--- src/rtl/uart_core_cfg.sv ---
// Parametrised full-duplex UART: configurable width, parity and stop bits,
// oversampled majority-vote receiver and ready/valid handshakes on both sides.
module uart_core_cfg #(
    parameter int CLK_FREQUENCY = 48000000,
    parameter int BAUD_RATE     = 115200,
    parameter int DATA_BITS     = 8,
    parameter int PARITY        = 0,
    parameter int STOP_BITS     = 1,
    parameter int OVERSAMPLE    = 16
) (
    input  logic                 clk,
    input  logic                 reset,
    input  logic                 tx_vld,
    output logic                 tx_rdy,
    input  logic [DATA_BITS-1:0] tx_data,
    output logic                 tx_uart,
    input  logic                 rx_uart,
    output logic                 rx_valid,
    input  logic                 rx_rdy,
    output logic [DATA_BITS-1:0] rx_data,
    output logic                 rx_frame_err,
    output logic                 rx_parity_err,
    output logic                 rx_overrun
);

    localparam int SAMPLE_RATE = BAUD_RATE * OVERSAMPLE;
    localparam int DIV_ROUND   = (CLK_FREQUENCY + SAMPLE_RATE / 2) / SAMPLE_RATE;
    localparam int BAUD_DIV    = (DIV_ROUND < 1) ? 1 : DIV_ROUND;
    localparam int BIT_CLKS    = BAUD_DIV * OVERSAMPLE;

    localparam int BIT_W = (BIT_CLKS > 1) ? $clog2(BIT_CLKS) : 1;
    localparam int DIV_W = (BAUD_DIV > 1) ? $clog2(BAUD_DIV) : 1;
    localparam int OS_W  = $clog2(OVERSAMPLE);
    localparam int IDX_W = $clog2(DATA_BITS + 1);

    localparam logic [BIT_W-1:0] BIT_LAST  = BIT_W'(BIT_CLKS - 1);
    localparam logic [DIV_W-1:0] DIV_LAST  = DIV_W'(BAUD_DIV - 1);
    localparam logic [OS_W-1:0]  OS_LAST   = OS_W'(OVERSAMPLE - 1);
    localparam logic [OS_W-1:0]  SMP_A     = OS_W'(OVERSAMPLE / 2 - 1);
    localparam logic [OS_W-1:0]  SMP_B     = OS_W'(OVERSAMPLE / 2);
    localparam logic [OS_W-1:0]  SMP_C     = OS_W'(OVERSAMPLE / 2 + 1);
    localparam logic [IDX_W-1:0] DATA_LAST = IDX_W'(DATA_BITS - 1);
    localparam logic [IDX_W-1:0] STOP_LAST = IDX_W'(STOP_BITS - 1);
    localparam logic             HAS_PARITY = (PARITY != 0);
    localparam logic             ODD_PARITY = (PARITY == 1);

    generate
        if (PARITY < 0 || PARITY > 2) begin : g_bad_parity
            $error("uart_core_cfg: PARITY must be 0, 1 or 2");
        end
        if (STOP_BITS != 1 && STOP_BITS != 2) begin : g_bad_stop
            $error("uart_core_cfg: STOP_BITS must be 1 or 2");
        end
        if (OVERSAMPLE % 2 != 0 || OVERSAMPLE < 8) begin : g_bad_os
            $error("uart_core_cfg: OVERSAMPLE must be even and at least 8");
        end
        if (DATA_BITS < 5 || DATA_BITS > 9) begin : g_bad_width
            $error("uart_core_cfg: DATA_BITS must be within 5..9");
        end
    endgenerate

    // ------------------------------------------------------------------
    // Transmitter
    // ------------------------------------------------------------------
    typedef enum logic [2:0] {
        TX_IDLE,
        TX_START,
        TX_DATA,
        TX_PARITY,
        TX_STOP
    } tx_state_t;

    tx_state_t            tx_state;
    tx_state_t            tx_next;
    logic [BIT_W-1:0]     tx_cnt;
    logic [IDX_W-1:0]     tx_idx;
    logic [DATA_BITS-1:0] tx_shift;
    logic                 tx_par;
    logic                 tx_line;
    logic                 tx_bit_end;

    assign tx_bit_end = (tx_cnt == BIT_LAST);
    assign tx_rdy     = (tx_state == TX_IDLE);
    assign tx_uart    = tx_line;

    always_ff @(posedge clk) begin
        if (reset) begin
            tx_state <= TX_IDLE;
        end else begin
            tx_state <= tx_next;
        end
    end

    always_comb begin
        tx_next = tx_state;
        case (tx_state)
            TX_IDLE:   if (tx_vld) tx_next = TX_START;
            TX_START:  if (tx_bit_end) tx_next = TX_DATA;
            TX_DATA: begin
                if (tx_bit_end && tx_idx == DATA_LAST) begin
                    tx_next = HAS_PARITY ? TX_PARITY : TX_STOP;
                end
            end
            TX_PARITY: if (tx_bit_end) tx_next = TX_STOP;
            TX_STOP:   if (tx_bit_end && tx_idx == STOP_LAST) tx_next = TX_IDLE;
            default:   tx_next = TX_IDLE;
        endcase
    end

    // The line is registered and loaded with the upcoming bit at each boundary.
    always_ff @(posedge clk) begin
        if (reset) begin
            tx_cnt   <= '0;
            tx_idx   <= '0;
            tx_shift <= '0;
            tx_par   <= 1'b0;
            tx_line  <= 1'b1;
        end else begin
            case (tx_state)
                TX_IDLE: begin
                    if (tx_vld) begin
                        tx_cnt   <= '0;
                        tx_idx   <= '0;
                        tx_shift <= tx_data;
                        tx_par   <= ODD_PARITY ? ~^tx_data : ^tx_data;
                        tx_line  <= 1'b0;
                    end
                end
                TX_START: begin
                    tx_cnt <= tx_bit_end ? '0 : tx_cnt + 1'b1;
                    if (tx_bit_end) tx_line <= tx_shift[0];
                end
                TX_DATA: begin
                    tx_cnt <= tx_bit_end ? '0 : tx_cnt + 1'b1;
                    if (tx_bit_end) begin
                        tx_shift <= tx_shift >> 1;
                        if (tx_idx == DATA_LAST) begin
                            tx_idx  <= '0;
                            tx_line <= HAS_PARITY ? tx_par : 1'b1;
                        end else begin
                            tx_idx  <= tx_idx + 1'b1;
                            tx_line <= tx_shift[1];
                        end
                    end
                end
                TX_PARITY: begin
                    tx_cnt <= tx_bit_end ? '0 : tx_cnt + 1'b1;
                    if (tx_bit_end) tx_line <= 1'b1;
                end
                TX_STOP: begin
                    tx_cnt <= tx_bit_end ? '0 : tx_cnt + 1'b1;
                    if (tx_bit_end) begin
                        tx_idx  <= tx_idx + 1'b1;
                        tx_line <= 1'b1;
                    end
                end
                default: ;
            endcase
        end
    end

    // ------------------------------------------------------------------
    // Receiver
    // ------------------------------------------------------------------
    typedef enum logic [2:0] {
        RX_IDLE,
        RX_START,
        RX_DATA,
        RX_PARITY,
        RX_STOP
    } rx_state_t;

    rx_state_t            rx_state;
    rx_state_t            rx_next;
    logic                 rx_meta;
    logic                 rx_s;
    logic                 rx_prev;
    logic                 rx_fall;
    logic [DIV_W-1:0]     div_cnt;
    logic [OS_W-1:0]      os_cnt;
    logic                 tick;
    logic                 mid_done;
    logic                 rx_bit_end;
    logic                 smp_a;
    logic                 smp_b;
    logic                 vote;
    logic [IDX_W-1:0]     rx_idx;
    logic [DATA_BITS-1:0] rx_shift;
    logic                 rx_par_bit;
    logic                 stop_eval;
    logic                 good_stop;
    logic                 par_bad;
    logic                 held;
    logic                 new_word;

    always_ff @(posedge clk) begin
        if (reset) begin
            rx_meta <= 1'b1;
            rx_s    <= 1'b1;
            rx_prev <= 1'b1;
        end else begin
            rx_meta <= rx_uart;
            rx_s    <= rx_meta;
            rx_prev <= rx_s;
        end
    end

    assign rx_fall    = rx_prev & ~rx_s;
    assign tick       = (div_cnt == DIV_LAST);
    assign mid_done   = tick && (os_cnt == SMP_C);
    assign rx_bit_end = tick && (os_cnt == OS_LAST);
    assign vote       = (smp_a & smp_b) | (smp_a & rx_s) | (smp_b & rx_s);

    always_ff @(posedge clk) begin
        if (reset) begin
            rx_state <= RX_IDLE;
        end else begin
            rx_state <= rx_next;
        end
    end

    always_comb begin
        rx_next = rx_state;
        case (rx_state)
            RX_IDLE:  if (rx_fall) rx_next = RX_START;
            RX_START: begin
                if (mid_done && vote) begin
                    rx_next = RX_IDLE;
                end else if (rx_bit_end) begin
                    rx_next = RX_DATA;
                end
            end
            RX_DATA: begin
                if (rx_bit_end && rx_idx == DATA_LAST) begin
                    rx_next = HAS_PARITY ? RX_PARITY : RX_STOP;
                end
            end
            RX_PARITY: if (rx_bit_end) rx_next = RX_STOP;
            RX_STOP:   if (mid_done) rx_next = RX_IDLE;
            default:   rx_next = RX_IDLE;
        endcase
    end

    // Counters idle at zero so a start edge always begins a fresh bit period.
    always_ff @(posedge clk) begin
        if (reset) begin
            div_cnt    <= '0;
            os_cnt     <= '0;
            smp_a      <= 1'b1;
            smp_b      <= 1'b1;
            rx_idx     <= '0;
            rx_shift   <= '0;
            rx_par_bit <= 1'b0;
        end else if (rx_state == RX_IDLE) begin
            div_cnt <= '0;
            os_cnt  <= '0;
            rx_idx  <= '0;
        end else begin
            div_cnt <= tick ? '0 : div_cnt + 1'b1;
            if (tick) os_cnt <= (os_cnt == OS_LAST) ? '0 : os_cnt + 1'b1;
            if (tick && os_cnt == SMP_A) smp_a <= rx_s;
            if (tick && os_cnt == SMP_B) smp_b <= rx_s;
            if (rx_state == RX_DATA) begin
                if (mid_done) rx_shift <= {vote, rx_shift[DATA_BITS-1:1]};
                if (rx_bit_end) rx_idx <= rx_idx + 1'b1;
            end
            if (rx_state == RX_PARITY && mid_done) rx_par_bit <= vote;
        end
    end

    assign stop_eval = (rx_state == RX_STOP) && mid_done;
    assign good_stop = stop_eval && vote;
    assign par_bad   = HAS_PARITY && (rx_par_bit != (ODD_PARITY ? ~^rx_shift : ^rx_shift));
    assign held      = rx_valid && !rx_rdy;
    assign new_word  = good_stop && !par_bad && !held;

    // Error priority: framing, then parity, then overrun of a still-held word.
    always_ff @(posedge clk) begin
        if (reset) begin
            rx_valid      <= 1'b0;
            rx_data       <= '0;
            rx_frame_err  <= 1'b0;
            rx_parity_err <= 1'b0;
            rx_overrun    <= 1'b0;
        end else begin
            rx_frame_err  <= stop_eval && !vote;
            rx_parity_err <= good_stop && par_bad;
            rx_overrun    <= good_stop && !par_bad && held;
            if (new_word) begin
                rx_data  <= rx_shift;
                rx_valid <= 1'b1;
            end else if (rx_valid && rx_rdy) begin
                rx_valid <= 1'b0;
            end
        end
    end

endmodule

--- config.mk ---
export PLATFORM = ihp-sg13g2
export DESIGN_NAME = uart_core_cfg
export DESIGN_NICKNAME = d
export VERILOG_FILES = /design/src/rtl/uart_core_cfg.sv
export SDC_FILE = /design/constraint.sdc
export NUM_CORES = 1
export LEC_CHECK = 0
export ABC_AREA = 0
export BUFFER_PORTS_ARGS = -buffer_cell sg13g2_buf_4
export CORE_MARGIN = 24
export CORE_UTILIZATION = 35
export DETAILED_ROUTE_END_ITERATION = 12
export PLACE_DENSITY_LB_ADDON = 0.25
export SYNTH_ARGS = -nofsm -noshare
export SYNTH_HDL_FRONTEND = slang
export SYNTH_SLANG_ARGS = --single-unit
--- constraint.sdc ---
create_clock -name clk -period 1.4 [get_ports clk]
set_input_delay 0.14 -clock clk [delete_from_list [all_inputs] [get_ports clk]]
set_output_delay 0.14 -clock clk [all_outputs]
set_load 0.03 [all_outputs]
==> summary.txt, run 1 <==
Worst setup path
  – Critical path required time: 1.60 ns
  – Critical path startpoint category: flip-flop
  – Crit-path cells: nand3b_1, nor3_2, nand4_1, buf_1, or3_1, a21oi_1
  – CP Class: reg -> reg
  – Crit-path max cell delay: 0.22 ns
  – WP data arrival: 1.46 ns
  – CP max FO: 6
  – Crit. End Element: flip-flop
  – R2R cell count: 6
  – Crit-path slowest cell: dfrbpq_1

Min path
  – Min-Delay Path Depth: 3
  – Worst Hold Class: in -> reg

Global route
  – GRT overflow: 0
  – Initial antenna violation count: 0
  – Vias in the first global route: 2806
  – Largest net degree at the start of global routing: 17
  – GRT Total Usage: 4.330%
  – First-pass GRT wire length: about 17000 µm

Synthesis
  – Largest cells by area after synthesis: dfrbpq_1 52%, mux2_1 6.2%, a21oi_1 5.3%
  – Mapped Area: 6115 µm²
  – Primary FF master, synth: dfrbpq_1
  – Sequential area share after synthesis: 52.08%
  – Count leader, synth: dfrbpq_1
  – Syn_area_per_cell: between 15 and 20 µm²
  – Yosys cell types: 31
  – Post-synth top cells: 65 x dfrbpq_1, 36 x a21oi_1, 32 x nand2_1, 25 x nor3_1, 24 x nor2_1
  – Synth top area share: a little over half
  – YS warnings: 1
  – FF+latch count, synth: 65
  – Synth Instances: about 370
  – Top cell type by total area after synthesis: dfrbpq_1

Detailed routing
  – Initial DRC Count: 117
  – ANT nets after route: 0
  – Via density: roughly 5.5
  – Routed wire length: 9972 µm
  – Drt first pass iters: 4
  – Total number of vias: 2731
  – DR DRC count: 0
  – WL/cell: 19.90 µm

Finish
  – Area Growth Syn to Fin: 23.53%
  – Nets@finish: 501
  – Diodes inserted: 0
  – Post-layout util: 44.52%
  – # fillers: 1031
  – Final Cell Area: 7553 µm²
  – Share of layout cells above drive strength 1: 10.38%

Placed design
  – Pre-CTS setup slack: ~0.064 ns
  – Port bufs: 25
  – Cell area after placement: approximately 7000 µm²
  – HPWL after DPL: 7585 µm
  – RD Place Congestion: 0.4534

Pwr
  – Sw Pwr: 0.6800 mW
  – Flop pwr share: 61.0%
  – Cell-internal power: 3.512 mW
  – Peak supply drop: 11.13 mV
  – Sw Share: 16.22%
  – Comb pwr share: under 10%
  – Static leakage: 622.1 nW
  – Pwr Density: roughly 560 nW/µm²
  – Clk pwr share: 34.2%

Timing
  – Setup TNS: 0 ns
  – RSZ-0062 raised after global routing: no
  – F_max: 0.7895 GHz
  – Clock Skew: 0.003618 ns
  – Slew Limit Fails: 0
  – Hold Vio Cnt, Final: 0
  – Worst-Margin Slew: 0.2113 ns
  – Setup violations, final: 0
  – Crit share post-route: 90.47%
  – Slew headroom: between 90% and 100%
  – Max-fanout violation count: 1
  – Final Worst Setup Slack: 0.1334 ns
  – Final Critical Period: roughly 1.3 ns

Floorplanning
  – Initial Utilization: a little over a third
  – Rows: 34
  – Ports: 27
  – Tap cells: 0
  – Die Span X: between 150 and 200 µm
  – Core region area: between 15000 and 20000 µm²
  – Die height: roughly 180 µm
  – Die ar.: 32460 µm²

Clock network
  – CTS tree: built
  – CTS H-tree depth: 4
  – CTS Buffer Depth: 2
  – Register clock-pin slew on the reported worst setup and hold paths: 0.03 ns
  – Root cell of the clock tree: buf_4
  – CTS buffer count: 17
  – CTS Sinks: 65
  – Worst skew pair latency: 0.33 ns

Run status
  – Status: finished, violations left
  – Failing checks: fanout limit

Job
  – Max_cap viols: 0
[flip-flops by register name, summed over array words and instances (netlist names), 3 cells and up]
name      flops
tx_cnt        9
tx_state      3
tx_idx        4
div_cnt       5
rx_data       8
tx_shift      8
rx_idx        4
rx_shift      8
rx_state      3
os_cnt        4
[critical path: cells and delay by family (launching register included)]
family          cells  cell delay, ns
compound gates      1            0.07
flops               1            0.22
simple gates        4            0.72
buf+inv             1            0.13
[worst paths after layout]
path                   start          to  slack (ns)
setup reg to reg  div_cnt[1]   rx_idx[1]        0.13
setup / recovery  div_cnt[1]   rx_idx[1]        0.13
hold reg to reg      rx_meta        rx_s        0.29
hold / removal        rx_rdy  rx_overrun        0.06
[routing by layer]
layer   GRT usage (%)  part of all wire (%)  wire (µm)  vias up
Metal2          11.13                    58       5736     1177
Metal3          6.675                    41       4112       36
Metal1              -                     -          -     1518
Metal4              0                   1.2        123        0
Metal5              0                     0          0        -
[what timing repair did]
item / CTS / global route
setup buffers: 0 / 1
resized for setup: 0 / 5
endpoints found under the setup margin: 0 / 15
hold endpoints to repair: 1 / 1
hold buffers: 1 / 1
[final cells by class]
class                           instances  area, µm²  share of cell area (%)
Clock buffer                           17      391.9                   5.189
Clock inverter                         15      81.65                   1.081
Inverter                               15      81.65                   1.081
Multi-Input combinational cell        264       2694                   35.67
Sequential cell                        65       3184                   42.16
Tie cell                               66      479.0                   6.342
Timing Repair Buffer                   59      640.5                   8.479
[metrics by stage]
step           cells  power [mW]  hold slack [ns]
6_report         501       4.192          0.05596
5_1_grt          501       4.363          0.04244
4_1_cts          499       4.233         0.007239
3_5_place_dp     466       2.779           0.2792
3_3_place_gp     466       2.777           0.2727
2_1_floorplan    429       2.712           0.2452
[cells in the final DEF (no fill, tap or decap)]
cell	n
xnor2_1	6
nand4_1	12
tielo	1
xor2_1	4
nor4_1	9
or2_1	9
tiehi	65
a22oi_1	3
buf_2	3
buf_8	16
a21oi_2	1
and2_1	5
or3_1	3
nor2b_1	13
inv_1	30
nand2b_1	18
nor2_1	24
a21oi_1	35
buf_4	27
nand3_1	11
nor2_2	1
o21ai_1	13
a221oi_1	2
and4_2	1
nor3_2	2
nor3_1	25
and3_1	4
nand3b_1	4
or4_1	3
buf_1	28
mux2_1	21
nand2_1	32
and4_1	2
dlygate4sd3_1	2
a21o_2	1
dfrbpq_1	65
[kinds of logic after synthesis]
logic type / after synthesis / synth area share, %
AOI/OAI and AO/OA: 55 / 8.485
xor gates and xnor gates: 10 / 2.374
buffers and inverters: 34 / 3.769
DFF: 65 / 52.08
muxes: 21 / 6.232
other: 2 / 0.2374
and+or+nand+nor: 178 / 26.83
[power by group through the flow]
stage / combinational (mW) / clock (mW) / sequential, mW
finish: 0.202 / 1.43 / 2.56
global route: 0.229 / 1.58 / 2.56
CTS: 0.199 / 1.48 / 2.56
detailed placement: 0.196 / 0 / 2.58
global placement: 0.195 / 0 / 2.58
floorplan: 0.132 / 0 / 2.58
Note: power is estimated with default switching activity, not from simulation.
==> inputs of run 2 (changes only) <==
--- a/config.mk
+++ b/config.mk
@@ -7,6 +7,7 @@
 export LEC_CHECK = 0
 export ABC_AREA = 0
 export BUFFER_PORTS_ARGS = -buffer_cell sg13g2_buf_4
+export CORE_ASPECT_RATIO = 1.25
 export CORE_MARGIN = 24
 export CORE_UTILIZATION = 35
 export DETAILED_ROUTE_END_ITERATION = 12
==> run 2 against run 1 <==
- the run still ends with fanout limit unresolved
- register-to-register slack about the same
- clock skew up 0.00097 ns
- total power up 24%
- sequential cell count unchanged
- design area up 4.1%
- wire length up 0.79%
- combinational power about the same
- non-clock buffer count down 3
- clock power up 71%
- first-iteration DRC count down 2.6%
- critical endpoint is now rx_shift[6]
==> summary.txt, run 2 (synthesized netlist as in run 1, its figures left out) <==
Pwr
  – Tot Pwr: 5.209 mW (+24%)
  – Sw Pwr: 0.8497 mW (+25%)
  – Clk pwr share: 47.0% (+13 points)
  – Comb pwr share: 3.8% (-1.0 points)
  – Flop pwr share: 49.2% (-12 points)
  – Static leakage: 611.8 nW (-1.7%)
  – Pwr Density: 662.7 nW/µm² (+19%)
  – Cell-internal power: 4.359 mW (+24%)
  – Sw Share: 16.31% (+0.093 points)
  – Peak supply drop: 13.21 mV (+19%)

Finish
  – Max FFs per register: 9 (unchanged)
  – Area Growth Syn to Fin: 28.55%
  – # fillers: 1007 (-2.3%)
  – Nets@finish: 498 (-0.60%)
  – Most frequent cells in the layout: 65 x dfrbpq_1, 65 x tiehi, 36 x a21oi_1
  – Area of the multi-input gates: 2687 µm² (-0.27%)
  – Diodes inserted: 0 (unchanged)
  – Largest Register: tx_cnt
  – Final Cell Area: 7860 µm² (+4.1%)
  – Register area: 3184 µm² (unchanged)
  – Share of layout cells above drive strength 1: 9.639% (-0.74 points)

Detailed routing
  – Via density: 5.526 (+1.4%)
  – Initial DRC Count: 114 (-2.6%)
  – WL/cell: 20.18 µm (+1.4%)
  – DR DRC count: 0 (unchanged)
  – Drt first pass iters: 4 (unchanged)
  – Total number of vias: 2752 (+0.77%)
  – ANT nets after route: 0 (unchanged)
  – Routed wire length: 10050 µm (+0.79%)

Timing
  – Max-fanout violation count: 1 (unchanged)
  – Final Critical Period: 1.272 ns (+0.005375 ns)
  – Setup TNS: 0 ns (unchanged)
  – Setup violations, final: 0 (unchanged)
  – Clock Skew: 0.004588 ns (+0.0009693 ns)
  – Slew Limit Fails: 0 (unchanged)
  – Final Worst Setup Slack: 0.1280 ns (-0.005375 ns)
  – Hold Vio Cnt, Final: 0 (unchanged)
  – Crit share post-route: 90.86% (+0.38 points)
  – RSZ-0062 raised after global routing: no
  – Slew headroom: 91.58% (about the same)
  – Worst-Margin Slew: 0.2112 ns (-0.0001826 ns)
  – F_max: 0.7862 GHz (-0.42%)

Floorplanning
  – Tap cells: 0 (unchanged)
  – Die height: 195.8 µm (+8.7%)
  – Die Span X: 166.2 µm (-7.7%)
  – Rows: 38 (+12%)
  – Ports: 27 (unchanged)
  – Core region area: 16960 µm² (about the same)
  – Die ar.: 32540 µm² (+0.24%)
  – Initial Utilization: 36.05% (about the same)

Run status
  – Failing checks: fanout limit
  – Status: finished, violations left

Worst setup path
  – Crit. End Element: flip-flop
  – CP Class: reg -> reg
  – CP max FO: 8 (+2)
  – R2R cell count: 6 (unchanged)
  – Critical path startpoint category: flip-flop
  – Critical path required time: 1.56 ns (-0.04 ns)
  – WP data arrival: 1.43 ns (-0.03 ns)

Global route
  – Largest net degree at the start of global routing: 17 (unchanged)
  – Initial antenna violation count: 0 (unchanged)
  – Vias in the first global route: 2834 (+1.0%)
  – First-pass GRT wire length: 16700 µm (-0.39%)
  – GRT overflow: 0 (unchanged)
  – GRT Total Usage: 4.380% (+0.050 points)

Placed design
  – Pre-CTS setup slack: 0.1051 ns (+0.04075 ns)
  – Port bufs: 25 (unchanged)
  – HPWL after DPL: 7448 µm (-1.8%)
  – Cell area after placement: 7022 µm² (about the same)
  – RD Place Congestion: 0.4841 (+6.8%)

Clock network
  – Hold-fix buffers at CTS: 0 (-1)
  – CTS Buffer Depth: 2 (unchanged)
  – CTS Sinks: 65 (unchanged)
  – Register clock-pin slew on the reported worst setup and hold paths: 0.03 ns (about the same)
  – CTS H-tree depth: 4 (unchanged)
  – Root cell of the clock tree: buf_8
  – CTS tree: built
  – Worst skew pair latency: 0.29 ns (-0.04 ns)
  – Post-CTS Setup Repair Bufs: 0 (unchanged)
  – CTS buffer count: 17 (unchanged)

Min path
  – Min-Delay Path Depth: 2 (-1)
  – Worst Hold Class: in -> reg

Job
  – Max_cap viols: 0 (unchanged)
==> run 2: cell types whose count changed in the layout (fill, tap and decap cells not counted) <==
cell	before	now
buf_16	0	16
buf_2	3	1
a21o_2	1	0
buf_1	28	29
a21oi_2	1	0
dlygate4sd3_1	2	0
buf_8	16	1
a21o_1	0	1
a21oi_1	35	36
buf_4	27	26
==> run 2: metrics by stage <==
step	utilization [%]	std cells	hold slack (ns)
floorplan	-	429	0.2452
detailed placement	41.40	466	0.2771
global route	46.34	498	0.002974
CTS	46.30	498	0.002360
global placement	41.40	466	0.2724
finish	46.34	498	0.01122
==> run 2: critical path: stages, from the launching register on <==
cell and delay (ns):
dfrbpq_1 0.22, nand3b_1 0.18, nor3_2 0.15, nand4_1 0.20, buf_4 0.16, mux2_1 0.14, nor2b_1 0.09
==> run 2: worst paths after layout <==
| path | startpoint | endpoint | slack (ns) |
|---|---|---|---|
| setup / recovery | div_cnt[1] | rx_shift[6] | 0.13 |
| hold / removal | reset | rx_valid | 0.01 |
| setup reg to reg | div_cnt[1] | rx_shift[6] | 0.13 |
| hold reg to reg | rx_meta | rx_s | 0.28 |
==> run 2: layout make-up <==
cell class	instances	share of cell area, %
clock inverters	15	1.039
tie cells	66	6.094
flip-flops and latches	65	40.51
repair buffers	56	7.595
inverters	15	1.039
clock buffers	17	9.534
multi-input cells	264	34.19
==> run 2: per-layer routing <==
layer | vias to the layer above | global-route usage [%] | wire length, µm
Metal5 | - | 0 | 0
Metal4 | 0 | 0 | 104
Metal3 | 33 | 6.308 | 4048
Metal2 | 1204 | 11.85 | 5898
Metal1 | 1515 | - | -
==> run 2: what timing repair did <==
action	4_1_cts	5_1_grt
setup endpoints to repair	0	5
gates resized for setup	0	2
hold endpoints to repair	0	0
==> run 2: power groups by stage <==
stage	clock network (mW)	logic [mW]	registers [mW]
floorplan	0	0.132	2.58
global placement	0	0.195	2.58
detailed placement	0	0.195	2.58
CTS	2.49	0.196	2.56
global route	2.58	0.224	2.56
finish	2.45	0.199	2.56
==> inputs of run 3 (changes only) <==
==> constraint.sdc (replaced) <==
create_clock -name clk -period 1.4 [get_ports clk]
set_input_delay 0.42 -clock clk [delete_from_list [all_inputs] [get_ports clk]]
set_output_delay 0.42 -clock clk [all_outputs]
set_load 0.03 [all_outputs]
==> run 3 against run 2 <==
- the run still ends with fanout limit unresolved
- first-iteration DRC count up 5.3%
- wire length rose by 1.8%
- highest routed layer unchanged
- hold slack improved by 0.27 ns
- setup slack worse by 0.049 ns
- maximum frequency decreased by 3.7%
- clock power about the same
- register-to-register slack about the same
- combinational power is 3% higher
- critical path depth decreased by 3
- clock skew grew 0.0019 ns
- final cell count rose by 2.0%
==> summary.txt, run 3 (synthesized netlist as in run 1, its figures left out) <==
Run status
  – Status: finished, violations left
  – Failing checks: fanout limit

Placed design
  – RD Place Congestion: 0.4841 (unchanged)
  – Cell area after placement: 7100 µm² (+1.1%)
  – HPWL after DPL: 7632 µm (+2.5%)
  – Port bufs: 25 (unchanged)
  – Pre-CTS setup slack: 0.06474 ns (-0.04037 ns)

Pwr
  – Tot Pwr: 5.216 mW (+0.14%)
  – Comb pwr share: 3.9% (about the same)
  – Cell-internal power: 4.366 mW (+0.16%)
  – Sw Share: 16.29% (-0.019 points)
  – Peak supply drop: 8.668 mV (-34%)
  – Pwr Density: 655.2 nW/µm² (-1.1%)
  – Clk pwr share: 47.0% (about the same)
  – Sw Pwr: 0.8499 mW (about the same)
  – Static leakage: 606.2 nW (-0.90%)
  – Flop pwr share: 49.1% (about the same)

Worst setup path
  – Crit-path max cell delay: 0.22 ns (about the same)
  – Critical path required time: 0.98 ns (-0.58 ns)
  – Crit path max-delay family: flip-flops
  – Critical path depth: 3 (-3)
  – R2R cell count: 5 (-1)
  – Crit. End Element: primary output
  – Crit-path slowest cell: dfrbpq_2
  – Critical path startpoint category: flip-flop
  – WP data arrival: 0.90 ns (-0.53 ns)
  – CP max FO: 8 (unchanged)
  – Crit-path cells: nor3_2, buf_8, buf_4
  – CP Class: reg -> out
  – Count of buffer and inverter cells on the critical path: 2 (+1)

Detailed routing
  – DR DRC count: 0 (unchanged)
  – Total number of vias: 2726 (-0.94%)
  – Via density: 5.366 (-2.9%)
  – Routed wl Metal3: 4129 µm (+2.0%)
  – Drt first pass iters: 4 (unchanged)
  – Metal4 routed wirelength: 110 µm (+5.8%)
  – Routed wire length: 10230 µm (+1.8%)
  – WL/cell: 20.14 µm (-0.19%)
  – Metal2 Wirelength: 5994 µm (+1.6%)
  – ANT nets after route: 0 (unchanged)
  – Initial DRC Count: 120 (+5.3%)

Finish
  – Diodes inserted: 0 (unchanged)
  – # fillers: 1003 (-0.40%)
  – Most frequent cells in the layout: 65 x tiehi, 64 x dfrbpq_1, 37 x buf_1
  – Commonest non-fill, non-tap cell in the layout: tiehi
  – Largest Register: tx_cnt
  – Max FFs per register: 9 (unchanged)
  – Nets@finish: 508 (+2.0%)
  – Area Growth Syn to Fin: 30.21%
  – Final Cell Area: 7962 µm² (+1.3%)
  – Share of layout cells above drive strength 1: 9.843% (+0.20 points)

Floorplanning
  – Initial Utilization: 36.05% (unchanged)
  – Ports: 27 (unchanged)
  – Rows: 38 (unchanged)
  – Tap cells: 0 (unchanged)
  – Die height: 195.8 µm (unchanged)
  – Die Span X: 166.2 µm (unchanged)
  – Die ar.: 32540 µm² (unchanged)
  – Core region area: 16960 µm² (unchanged)

Timing
  – Crit share post-route: 94.36% (+3.5 points)
  – Setup violations, final: 0 (unchanged)
  – Final Worst Setup Slack: 0.07893 ns (-0.04906 ns)
  – Clock Skew: 0.006528 ns (+0.001940 ns)
  – Final Critical Period: 1.321 ns (+0.04906 ns)
  – RSZ-0062 raised after global routing: no
  – Max-fanout violation count: 1 (unchanged)
  – Hold Vio Cnt, Final: 0 (unchanged)
  – F_max: 0.7570 GHz (-3.7%)
  – Setup TNS: 0 ns (unchanged)
  – Slew headroom: 90.13% (-1.4 points)
  – Worst-Margin Slew: 0.2474 ns (+0.03624 ns)
  – Slew Limit Fails: 0 (unchanged)
  – Hold slack: 0.2841 ns (+0.2729 ns)

Global route
  – Vias in the first global route: 2805 (-1.0%)
  – GRT overflow: 0 (unchanged)
  – GRT Total Usage: 4.490% (+0.11 points)
  – Initial antenna violation count: 0 (unchanged)
  – Largest net degree at the start of global routing: 17 (unchanged)
  – First-pass GRT wire length: 16950 µm (+1.5%)

Min path
  – Worst Hold Class: reg -> reg
  – Min-Delay Path Depth: 1 (-1)

Job
  – Max_cap viols: 0 (unchanged)

Clock network
  – Hold-fix buffers at CTS: 0 (unchanged)
  – Root cell of the clock tree: buf_8
  – CTS Sinks: 65 (unchanged)
  – CTS buffer count: 17 (unchanged)
  – CTS Buffer Depth: 2 (unchanged)
  – Register clock-pin slew on the reported worst setup and hold paths: 0.03 ns (about the same)
  – Worst skew pair latency: 0.30 ns (about the same)
  – CTS H-tree depth: 4 (unchanged)
  – CTS tree: built
-- run 3: cell count changes in the layout (fill, tap and decap cells not counted) --
cell	before	now
and4_2	1	0
dfrbpq_2	0	1
buf_1	29	37
and4_1	2	3
buf_8	1	2
buf_2	1	0
buf_4	26	28
dfrbpq_1	65	64
-- run 3: layer usage --
metal,GRT usage (%),part of all wire (%),vias to the layer above
Metal1,-,-,1533
Metal3,6.571,40,31
Metal4,0,1.1,0
Metal2,12.01,59,1162
Metal5,0,0,-
-- run 3: power groups by stage --
| stage | Sequential, mW | Clock [mW] | Combinational, mW |
|---|---|---|---|
| after floorplan | 2.58 | 0 | 0.132 |
| after global placement | 2.58 | 0 | 0.196 |
| after detailed placement | 2.58 | 0 | 0.196 |
| after CTS | 2.56 | 2.51 | 0.198 |
| after global routing | 2.56 | 2.58 | 0.229 |
| final | 2.56 | 2.45 | 0.204 |
-- run 3: final timing paths --
kind                from         to  slack, ns
max          tx_state[2]     tx_rdy       0.08
max reg2reg   div_cnt[3]  rx_idx[0]       0.13
min              rx_meta       rx_s       0.28
min reg2reg      rx_meta       rx_s       0.28
-- run 3: final cells by class --
class	count	area (µm²)	area share, %
clock inverter	15	81.65	1.026
clock buffer	17	749.3	9.412
sequential	65	3186	40.02
multi-input combinational	264	2685	33.73
inverter	15	81.65	1.026
tie	66	479.0	6.016
timing repair buffer	66	698.5	8.774
-- run 3: metrics by stage --
step | instances | utilization [%]
floorplan | 429 | -
global placement | 475 | 41.86
detailed placement | 475 | 41.86
CTS | 507 | 46.77
global route | 508 | 46.94
finish | 508 | 46.94
-- run 3: timing repair --
action	4_1_cts	5_1_grt
setup endpoints to repair	1	4
setup buffers	0	1
resized for setup	1	3
cloned	0	0
pin swaps	0	1
